--- src/rtl/dac_data_adapter.sv ---
// dac_data_adapter
// Consumes a 128-bit AXI-Stream of sample pairs and drives two 14-bit DAC
// lanes for a programmed number of beats after a start trigger. Outside a
// burst both lanes are parked at IDLE_CODE. Cycles in PLAY with no data
// available are counted as underruns (saturating).

module dac_data_adapter #(
    parameter logic [13:0] IDLE_CODE = 14'h2000
) (
    input  logic         aclk,
    input  logic         areset,
    input  logic [31:0]  sample_count,
    input  logic         start_trigger,
    output logic         start_trigger_ack,
    output logic [31:0]  sample_counter,
    output logic [1:0]   sample_state,
    output logic [15:0]  underrun_count,
    output logic [13:0]  dac_data_1,
    output logic [13:0]  dac_data_2,
    output logic         dac_valid,
    input  logic [127:0] s_axis_tdata,
    input  logic         s_axis_tvalid,
    output logic         s_axis_tready
);

    typedef enum logic [1:0] {
        ST_IDLE = 2'd0,
        ST_PLAY = 2'd1,
        ST_DONE = 2'd2,
        ST_RSVD = 2'd3
    } state_t;

    state_t      state_r;
    state_t      state_next_s;
    logic [31:0] counter_r;
    logic [31:0] counter_next_s;
    logic        ack_r;
    logic        ack_next_s;
    logic [15:0] underrun_r;
    logic [15:0] underrun_next_s;
    logic [13:0] data1_r;
    logic [13:0] data1_next_s;
    logic [13:0] data2_r;
    logic [13:0] data2_next_s;
    logic        valid_r;
    logic        valid_next_s;
    logic        tready_s;
    logic        xfer_s;

    // Only lane bits [13:0] and [77:64] carry samples; the rest is don't-care.
    logic        unused_tdata_s;
    assign unused_tdata_s = ^{s_axis_tdata[127:78], s_axis_tdata[63:14]};

    // Ready depends on the state register alone so reset drops it at once.
    assign tready_s = (state_r == ST_PLAY);
    assign xfer_s   = s_axis_tvalid & tready_s;

    // Next-state and next-output decode for every registered output.
    always_comb begin
        state_next_s    = state_r;
        counter_next_s  = counter_r;
        ack_next_s      = 1'b0;
        underrun_next_s = underrun_r;
        data1_next_s    = data1_r;
        data2_next_s    = data2_r;
        valid_next_s    = 1'b0;
        case (state_r)
            ST_IDLE: begin
                counter_next_s = sample_count;
                data1_next_s   = IDLE_CODE;
                data2_next_s   = IDLE_CODE;
                if (start_trigger) begin
                    ack_next_s      = 1'b1;
                    underrun_next_s = 16'h0000;
                    if (sample_count != 32'd0) begin
                        state_next_s = ST_PLAY;
                    end else begin
                        // Zero-length burst: no beats, straight to DONE.
                        state_next_s = ST_DONE;
                    end
                end else begin
                    state_next_s = ST_IDLE;
                end
            end
            ST_PLAY: begin
                if (xfer_s) begin
                    data1_next_s   = s_axis_tdata[13:0];
                    data2_next_s   = s_axis_tdata[77:64];
                    valid_next_s   = 1'b1;
                    counter_next_s = counter_r - 32'd1;
                    if (counter_r == 32'd1) begin
                        state_next_s = ST_DONE;
                    end else begin
                        state_next_s = ST_PLAY;
                    end
                end else begin
                    // Underrun: hold the lanes, count the starved cycle.
                    if (underrun_r != 16'hFFFF) begin
                        underrun_next_s = underrun_r + 16'd1;
                    end else begin
                        underrun_next_s = underrun_r;
                    end
                end
            end
            ST_DONE: begin
                data1_next_s = IDLE_CODE;
                data2_next_s = IDLE_CODE;
                state_next_s = ST_IDLE;
            end
            default: begin
                data1_next_s   = IDLE_CODE;
                data2_next_s   = IDLE_CODE;
                counter_next_s = 32'd0;
                state_next_s   = ST_IDLE;
            end
        endcase
    end

    // State and output registers with asynchronous return to idle values.
    always_ff @(posedge aclk or posedge areset) begin
        if (areset) begin
            state_r    <= ST_IDLE;
            counter_r  <= 32'd0;
            ack_r      <= 1'b0;
            underrun_r <= 16'h0000;
            data1_r    <= IDLE_CODE;
            data2_r    <= IDLE_CODE;
            valid_r    <= 1'b0;
        end else begin
            state_r    <= state_next_s;
            counter_r  <= counter_next_s;
            ack_r      <= ack_next_s;
            underrun_r <= underrun_next_s;
            data1_r    <= data1_next_s;
            data2_r    <= data2_next_s;
            valid_r    <= valid_next_s;
        end
    end

    assign s_axis_tready     = tready_s;
    assign sample_state      = state_r;
    assign sample_counter    = counter_r;
    assign start_trigger_ack = ack_r;
    assign underrun_count    = underrun_r;
    assign dac_data_1        = data1_r;
    assign dac_data_2        = data2_r;
    assign dac_valid         = valid_r;

endmodule

--- config.mk ---
export PLATFORM = asap7
export DESIGN_NAME = dac_data_adapter
export DESIGN_NICKNAME = d
export VERILOG_FILES = /design/src/rtl/dac_data_adapter.sv
export SDC_FILE = /design/constraint.sdc
export NUM_CORES = 1
export LEC_CHECK = 0
export BUFFER_PORTS_ARGS = -buffer_cell BUFx4_ASAP7_75t_R
export CORE_MARGIN = 2.5
export CORE_UTILIZATION = 50
export CORNER = BC
export DETAILED_ROUTE_END_ITERATION = 10
export PLACE_DENSITY = 0.81
export SLEW_MARGIN = 20
export SYNTH_ARGS = -nofsm -noshare
export SYNTH_HDL_FRONTEND = slang
export SYNTH_SLANG_ARGS = --single-unit
export TNS_END_PERCENT = 100
--- constraint.sdc ---
# times in ps, capacitances in fF
create_clock -name aclk -period 300 [get_ports aclk]
set_input_delay 60 -clock aclk [delete_from_list [all_inputs] [get_ports aclk]]
set_output_delay 60 -clock aclk [all_outputs]
set_load 5 [all_outputs]
==> results of run 1 <==
-- sequential cells by signal (all words and copies together), names as in the netlist --
register,count
dac_data_1,14
dac_data_2,14
dac_valid,1
sample_counter,32
sample_state,2
start_trigger_ack,1
underrun_count,16
-- placed cells by master (no fill, tap or decap), types with 2 or more instances in the layout --
cell type and instances:
AND2x2 27, AND3x1 28, AND4x1 23, AND4x2 2, AND5x1 15, AO21x1 40
AO21x2 2, AO221x1 3, AO22x1 15, AO32x1 13, AOI211x1 5, AOI21x1 7
AOI22x1 3, BUFx3 11, BUFx4 153, BUFx8 3, DFFASRHQNx1 80, INVx1 87
INVx3 3, NAND2x1 40, NOR2x1 10, OA211x2 29, OA21x2 5, OAI21x1 8
OAI22x1 3, OR2x2 5, OR3x1 14, OR3x2 2, OR4x1 7, OR5x1 6
TIEHIx1 80, XNOR2x2 10
-- routing by layer --
| metal | up-vias | GRT usage [%] | wire, um |
|---|---|---|---|
| M7 | - | 0 | 0 |
| M6 | 0 | 0 | 0 |
| M5 | 0 | 3.18 | 124 |
| M4 | 101 | 4.16 | 346 |
| M3 | 628 | 15.2 | 891 |
| M2 | 3313 | 18.4 | 659 |
| M1 | 2212 | - | - |
-- final timing paths --
path | depth (start not counted) | start | to
min reg2reg | 1 | sample_counter[31] | sample_counter[31]
max | 4 | sample_state[0] | s_axis_tready
min | 3 | sample_count[5] | sample_counter[5]
min in group asynchronous | 2 | areset | start_trigger_ack
max reg2reg | 6 | sample_state[0] | sample_counter[16]
max in group asynchronous | 3 | areset | dac_data_2[2]
-- metrics by stage --
step                util, %  worst slack (ps)  cells  total power, mW
detailed placement     65.6              51.4    817             1.00
global route           66.9              1.09    833             1.30
floorplan                 -              28.7    607            0.829
global placement       65.6              54.2    817            0.995
CTS                    66.9              14.2    833             1.26
finish                 66.9              10.5    833             1.26
-- power by group --
group / internal, mW / switching, mW
clock network: 0.124 / 0.144
logic: 0.244 / 0.264
registers: 0.408 / 0.0766
-- kinds of logic (layout without fill, tap and decap cells) --
family	count (synthesis)	count (layout)	synth area share, %
XOR/XNOR	11	11	2.49
AO/OA/AOI/OAI	135	135	21.6
other	1	80	0.0613
flip-flops	80	80	42.5
AND/OR/NAND/NOR	181	181	24.2
buffers and inverters	120	260	9.12
-- area by class of cell --
type | instances | area, um2 | share of cell area, %
Tie cell | 80 | 3.50 | 3.79
Clock inverter | 4 | 0.321 | 0.348
Timing Repair Buffer | 156 | 15.8 | 17.1
Multi-Input combinational cell | 327 | 34.5 | 37.4
Sequential cell | 80 | 30.3 | 32.9
Inverter | 88 | 3.86 | 4.19
Clock buffer | 12 | 1.44 | 1.56
Tap cell | 86 | 2.51 | 2.72
-- critical path, cell delays in order, from the launching register on --
cell and delay (ps):
DFFASRHQNx1 77, INVx1 19, NAND2x1 14, INVx1 30, BUFx4 35
==> metrics.csv, run 1 <==
stage,metric,value,unit
timing,period utilization,96.5,%
timing,Max Slew Vio Count,0,
route,Post-route DRC,0,
clock_network,CTS root buf,BUFx4,
worst_setup_path,WP data arrival,229,ps
die,initial core utilization,51.7,%
clock_network,deepest clock path buffer count,2,
global_routing,vias in the first global route,5588,
clock_network,CTS H-tree lvls,3,
synthesis,Commonest cells post-synth,"INVx1, DFFASRHQNx1, AO21x1, NAND2x1, OA211x2",
synthesis,register area share after synthesis,42.5,%
clock_network,Setup Buffers After CTS,0,
synthesis,Netlist cell types,37,
worst_setup_path,Setup CP Type,flop to output port,
synthesis,ys flop type,DFFASRHQNx1,
die,Die Wd,16.9,um
place,DP Area,90.5,um2
global_routing,global route overflow,0,
clock_network,Sink Count,80,
cells_and_area,share of cells above drive strength 1,34.4,%
clock_network,CTS Buf Count,9,
cells_and_area,post-layout instance area,92.2,um2
synthesis,Synth area leader,DFFASRHQNx1,
clock_network,# hold bufs at CTS,0,
cells_and_area,final-layout fill cell count,724,
hold_path,hold crit path type,primary input to flop,
synthesis,Post-Syn Instances,528,
route,"antenna viol nets, final",0,
route,via count,6254,
worst_setup_path,Worst Path Max Fanout,15,
clock_network,worst skew pair latency,48,ps
die,Die H,16.9,um
place,PortBufs,144,
clock_network,Worst-path clk slew,19,ps
synthesis,top-count cell post-synth,INVx1,
timing,fin crit period,289,ps
synthesis,"FF+latch count, synth",80,
power_and_ir_drop,PwrDens,13700,nW/um2
worst_setup_path,endpoint type of the worst setup path,output port,
synthesis,Synth Cell Area,71.3,um2
power_and_ir_drop,Max VDD drop,5350,uV
worst_setup_path,CP Launch Type,flop,
worst_setup_path,R2R Setup Slk,40,ps
clock_network,CTS tree,built,
route,wire length per cell,2.43,um
global_routing,first-pass GRT wire length,3050,um
global_routing,largest net degree at the start of global routing,42,
timing,Max Clock Freq,3450,MHz
place,Placer Congestion,0.573,
timing,Setup TNS Final,0,ps
clock_network,post-cts sizing count,0,
timing,worst hold slack,28.5,ps
die,I/O Pins,245,
place,DP Wirelength,1560,um
synthesis,synth top area cells,"DFFASRHQNx1, INVx1, AO21x1",
global_routing,Total Routing Usage GR,8.32,%
synthesis,average cell area after synthesis,0.135,um2
route,WL final,2020,um
timing,Layout Skew,3.23,ps
route,first-pass iteration count of the detailed router,4,
cells_and_area,diode count,0,
cells_and_area,Post-layout nets,906,
synthesis,Yosys top cell area share,42.5,%
timing,RSZ-0062 raised after global routing,no,
route,Vias/cell,7.51,
status,status,finished clean,
timing,Final Setup Violations,0,
route,1st-iter DRT viols,188,
timing,slew margin rel.,56.3,%
timing,worst slew pin tran,140,ps
die,# rows,43,
synthesis,async set or reset register ratio after synthesis,100,%
synthesis,synthesis warning total,1,
power_and_ir_drop,Leakage,53.2,nW
die,CORE AREA,138,um2
cells_and_area,Layout area overhead,29.3,%
flow_run,Max Cap Viol,0,
timing,Final Hold Viols,0,
worst_setup_path,"Data required, critical path",240,ps
die,Die Area,287,um2
(Power assumes the default switching activity.)
==> inputs of run 2 (changes only) <==
Settings changed: BUFFER_PORTS_ARGS -buffer_cell BUFx4_ASAP7_75t_R to default, CORE_UTILIZATION 50 to 60, DONT_BUFFER_PORTS from default to 1, PLACE_DENSITY 0.81 to 0.76, SKIP_LAST_GASP from default to 1.
==> run 2 against run 1 <==
- clock power fell by 7%
- non-clock buffer count fell by 144
- register-to-register slack improved by 22 ps
- via count fell by 10%
- clock skew rose by 0.52 ps
- combinational power fell by 28%
- first-iteration DRC count rose by 15%
- routed wire length fell by 3.6%
- sequential cell count did not move
- worst hold slack got worse by 17 ps
- largest cell class unchanged
==> metrics.csv, run 2 (synthesis results as in run 1) <==
stage,metric,value,unit,change
clock_network,post-cts sizing count,0,,unchanged
timing,Setup TNS Final,0,ps,unchanged
route,Post-route DRC,0,,unchanged
global_routing,first-pass GRT wire length,2800,um,-8.1%
worst_setup_path,Crit path largest cell delay,46,ps,-32 ps
hold_path,hold crit path type,primary input to flop,,
route,Vias/cell,8.24,,+9.7%
worst_setup_path,Worst path slowest cell,DFFASRHQNx1,,
clock_network,deepest clock path buffer count,2,,unchanged
cells_and_area,"commonest cells after routing, fill and taps aside","INVx1, DFFASRHQNx1, TIEHIx1, NAND2x1, AO21x1",,
worst_setup_path,CP Launch Type,flop,,
timing,Layout Skew,3.76,ps,+0.523 ps
timing,fin crit period,260,ps,-29.7 ps
power_and_ir_drop,Max VDD drop,9570,uV,+79%
flow_run,Max Cap Viol,0,,unchanged
global_routing,Total Routing Usage GR,8.87,%,+0.54 points
clock_network,worst skew pair latency,48,ps,about the same
worst_setup_path,Setup CP Type,flop to output port,,
die,# rows,39,,-9.3%
place,Placed Cells,665,,-19%
die,Die Area,253,um2,-12%
place,DP Wirelength,1490,um,-4.5%
clock_network,Sink Count,80,,unchanged
timing,Final Setup Violations,0,,unchanged
cells_and_area,diode count,0,,unchanged
timing,Max Slew Vio Count,0,,unchanged
status,status,finished clean,,
worst_setup_path,"most used cell, CP",BUFx3,,
cells_and_area,Finished Layout Cells,680,,-18%
route,wire length per cell,2.86,um,+18%
die,CORE AREA,114,um2,-17%
global_routing,global route overflow,0,,unchanged
clock_network,CTS H-tree lvls,3,,unchanged
timing,Final Hold Viols,0,,unchanged
clock_network,Worst-path clk slew,17,ps,-2 ps
timing,worst hold slack,11.8,ps,-16.7 ps
timing,Max Clock Freq,3850,MHz,+11%
cells_and_area,Post-layout nets,762,,-16%
cells_and_area,share of cells above drive strength 1,18.6,%,-16 points
global_routing,vias in the first global route,4965,,-11%
route,via count,5602,,-10%
clock_network,CTS Buf Count,9,,unchanged
die,Die H,15.9,um,-6.1%
worst_setup_path,WP data arrival,200,ps,-30 ps
clock_network,CTS tree,built,,
worst_setup_path,R2R Setup Slk,62,ps,+22 ps
global_routing,largest net degree at the start of global routing,47,,+12%
worst_setup_path,CP Cell Sequence,"BUFx3, NAND2x1, INVx1, BUFx3",,
cells_and_area,final-layout fill cell count,609,,-16%
route,WL final,1950,um,-3.6%
power_and_ir_drop,Tot Pwr,1.10,mW,-12%
clock_network,Setup Buffers After CTS,0,,unchanged
worst_setup_path,Worst Path Max Fanout,32,,+17
cells_and_area,Layout area overhead,8.20,%,
route,1st-iter DRT viols,216,,+15%
cells_and_area,max reg flops,32,,unchanged
route,"antenna viol nets, final",0,,unchanged
die,Die Wd,15.9,um,-6.1%
worst_setup_path,"Data required, critical path",240,ps,about the same
power_and_ir_drop,PwrDens,14300,nW/um2,+4.6%
place,PortBufs,0,,-100%
timing,period utilization,86.6,%,-9.9 points
timing,RSZ-0062 raised after global routing,no,,
timing,worst slew pin tran,117,ps,-22.7 ps
place,Placer Congestion,0.573,,about the same
cells_and_area,"most common cell after layout, fill and taps aside",INVx1,,
power_and_ir_drop,Leakage,39.5,nW,-26%
clock_network,# hold bufs at CTS,0,,unchanged
timing,slew margin rel.,63.4,%,+7.1 points
clock_network,CTS root buf,BUFx4,,
die,I/O Pins,245,,unchanged
worst_setup_path,endpoint type of the worst setup path,output port,,
cells_and_area,post-layout util,67.5,%,+0.66 points
die,initial core utilization,62.4,%,+11 points
route,first-pass iteration count of the detailed router,6,,+2
## run 2: area by class of cell
cell class / instances / area [um2] / share of cell area, %
flip-flops and latches: 80 / 30.3 / 39.3
tie cells: 80 / 3.50 / 4.53
clock inverters: 2 / 0.175 / 0.227
inverters: 88 / 3.86 / 5.01
repair buffers: 12 / 1.17 / 1.51
clock buffers: 13 / 1.41 / 1.83
multi-input cells: 327 / 34.5 / 44.7
well taps: 78 / 2.27 / 2.95
## run 2: path summary, 6_finish.rpt
path,startpoint,to,depth (start not counted)
worst min register to register,sample_counter[31],sample_counter[31],1
worst max register to register,sample_counter[0],sample_counter[17],6
max in group asynchronous,areset,sample_counter[17],2
worst max-delay path,sample_state[1],s_axis_tready,4
worst min-delay path,sample_count[5],sample_counter[5],2
min in group asynchronous,areset,dac_data_2[4],1
## run 2: per-layer routing
metal / GRT usage (%) / up-vias / wire [um]
M7: 0 / - / 0
M6: 0 / 0 / 0
M5: 4.38 / 0 / 164
M4: 5.38 / 116 / 370
M3: 15.9 / 590 / 833
M2: 18.3 / 2972 / 580
M1: - / 1924 / -
## run 2: through the flow
step,setup slack (ps),cell area [um2]
after floorplan,28.7,74.8
final,40.2,77.2
after global routing,32.3,77.2
after detailed placement,70.6,75.6
after global placement,70.2,75.6
after CTS,39.1,77.2
## run 2: critical path, delay by kind of cell, from the launching register on
family / cells / cell delay [ps]
flops: 1 / 46
buf+inv: 3 / 76
simple gates: 1 / 21
## run 2: where the power goes
group	internal, mW	leakage [nW]	switching (mW)
clock	0.114	1.21	0.136
sequential	0.408	9.34	0.0774
combinational	0.130	28.9	0.239
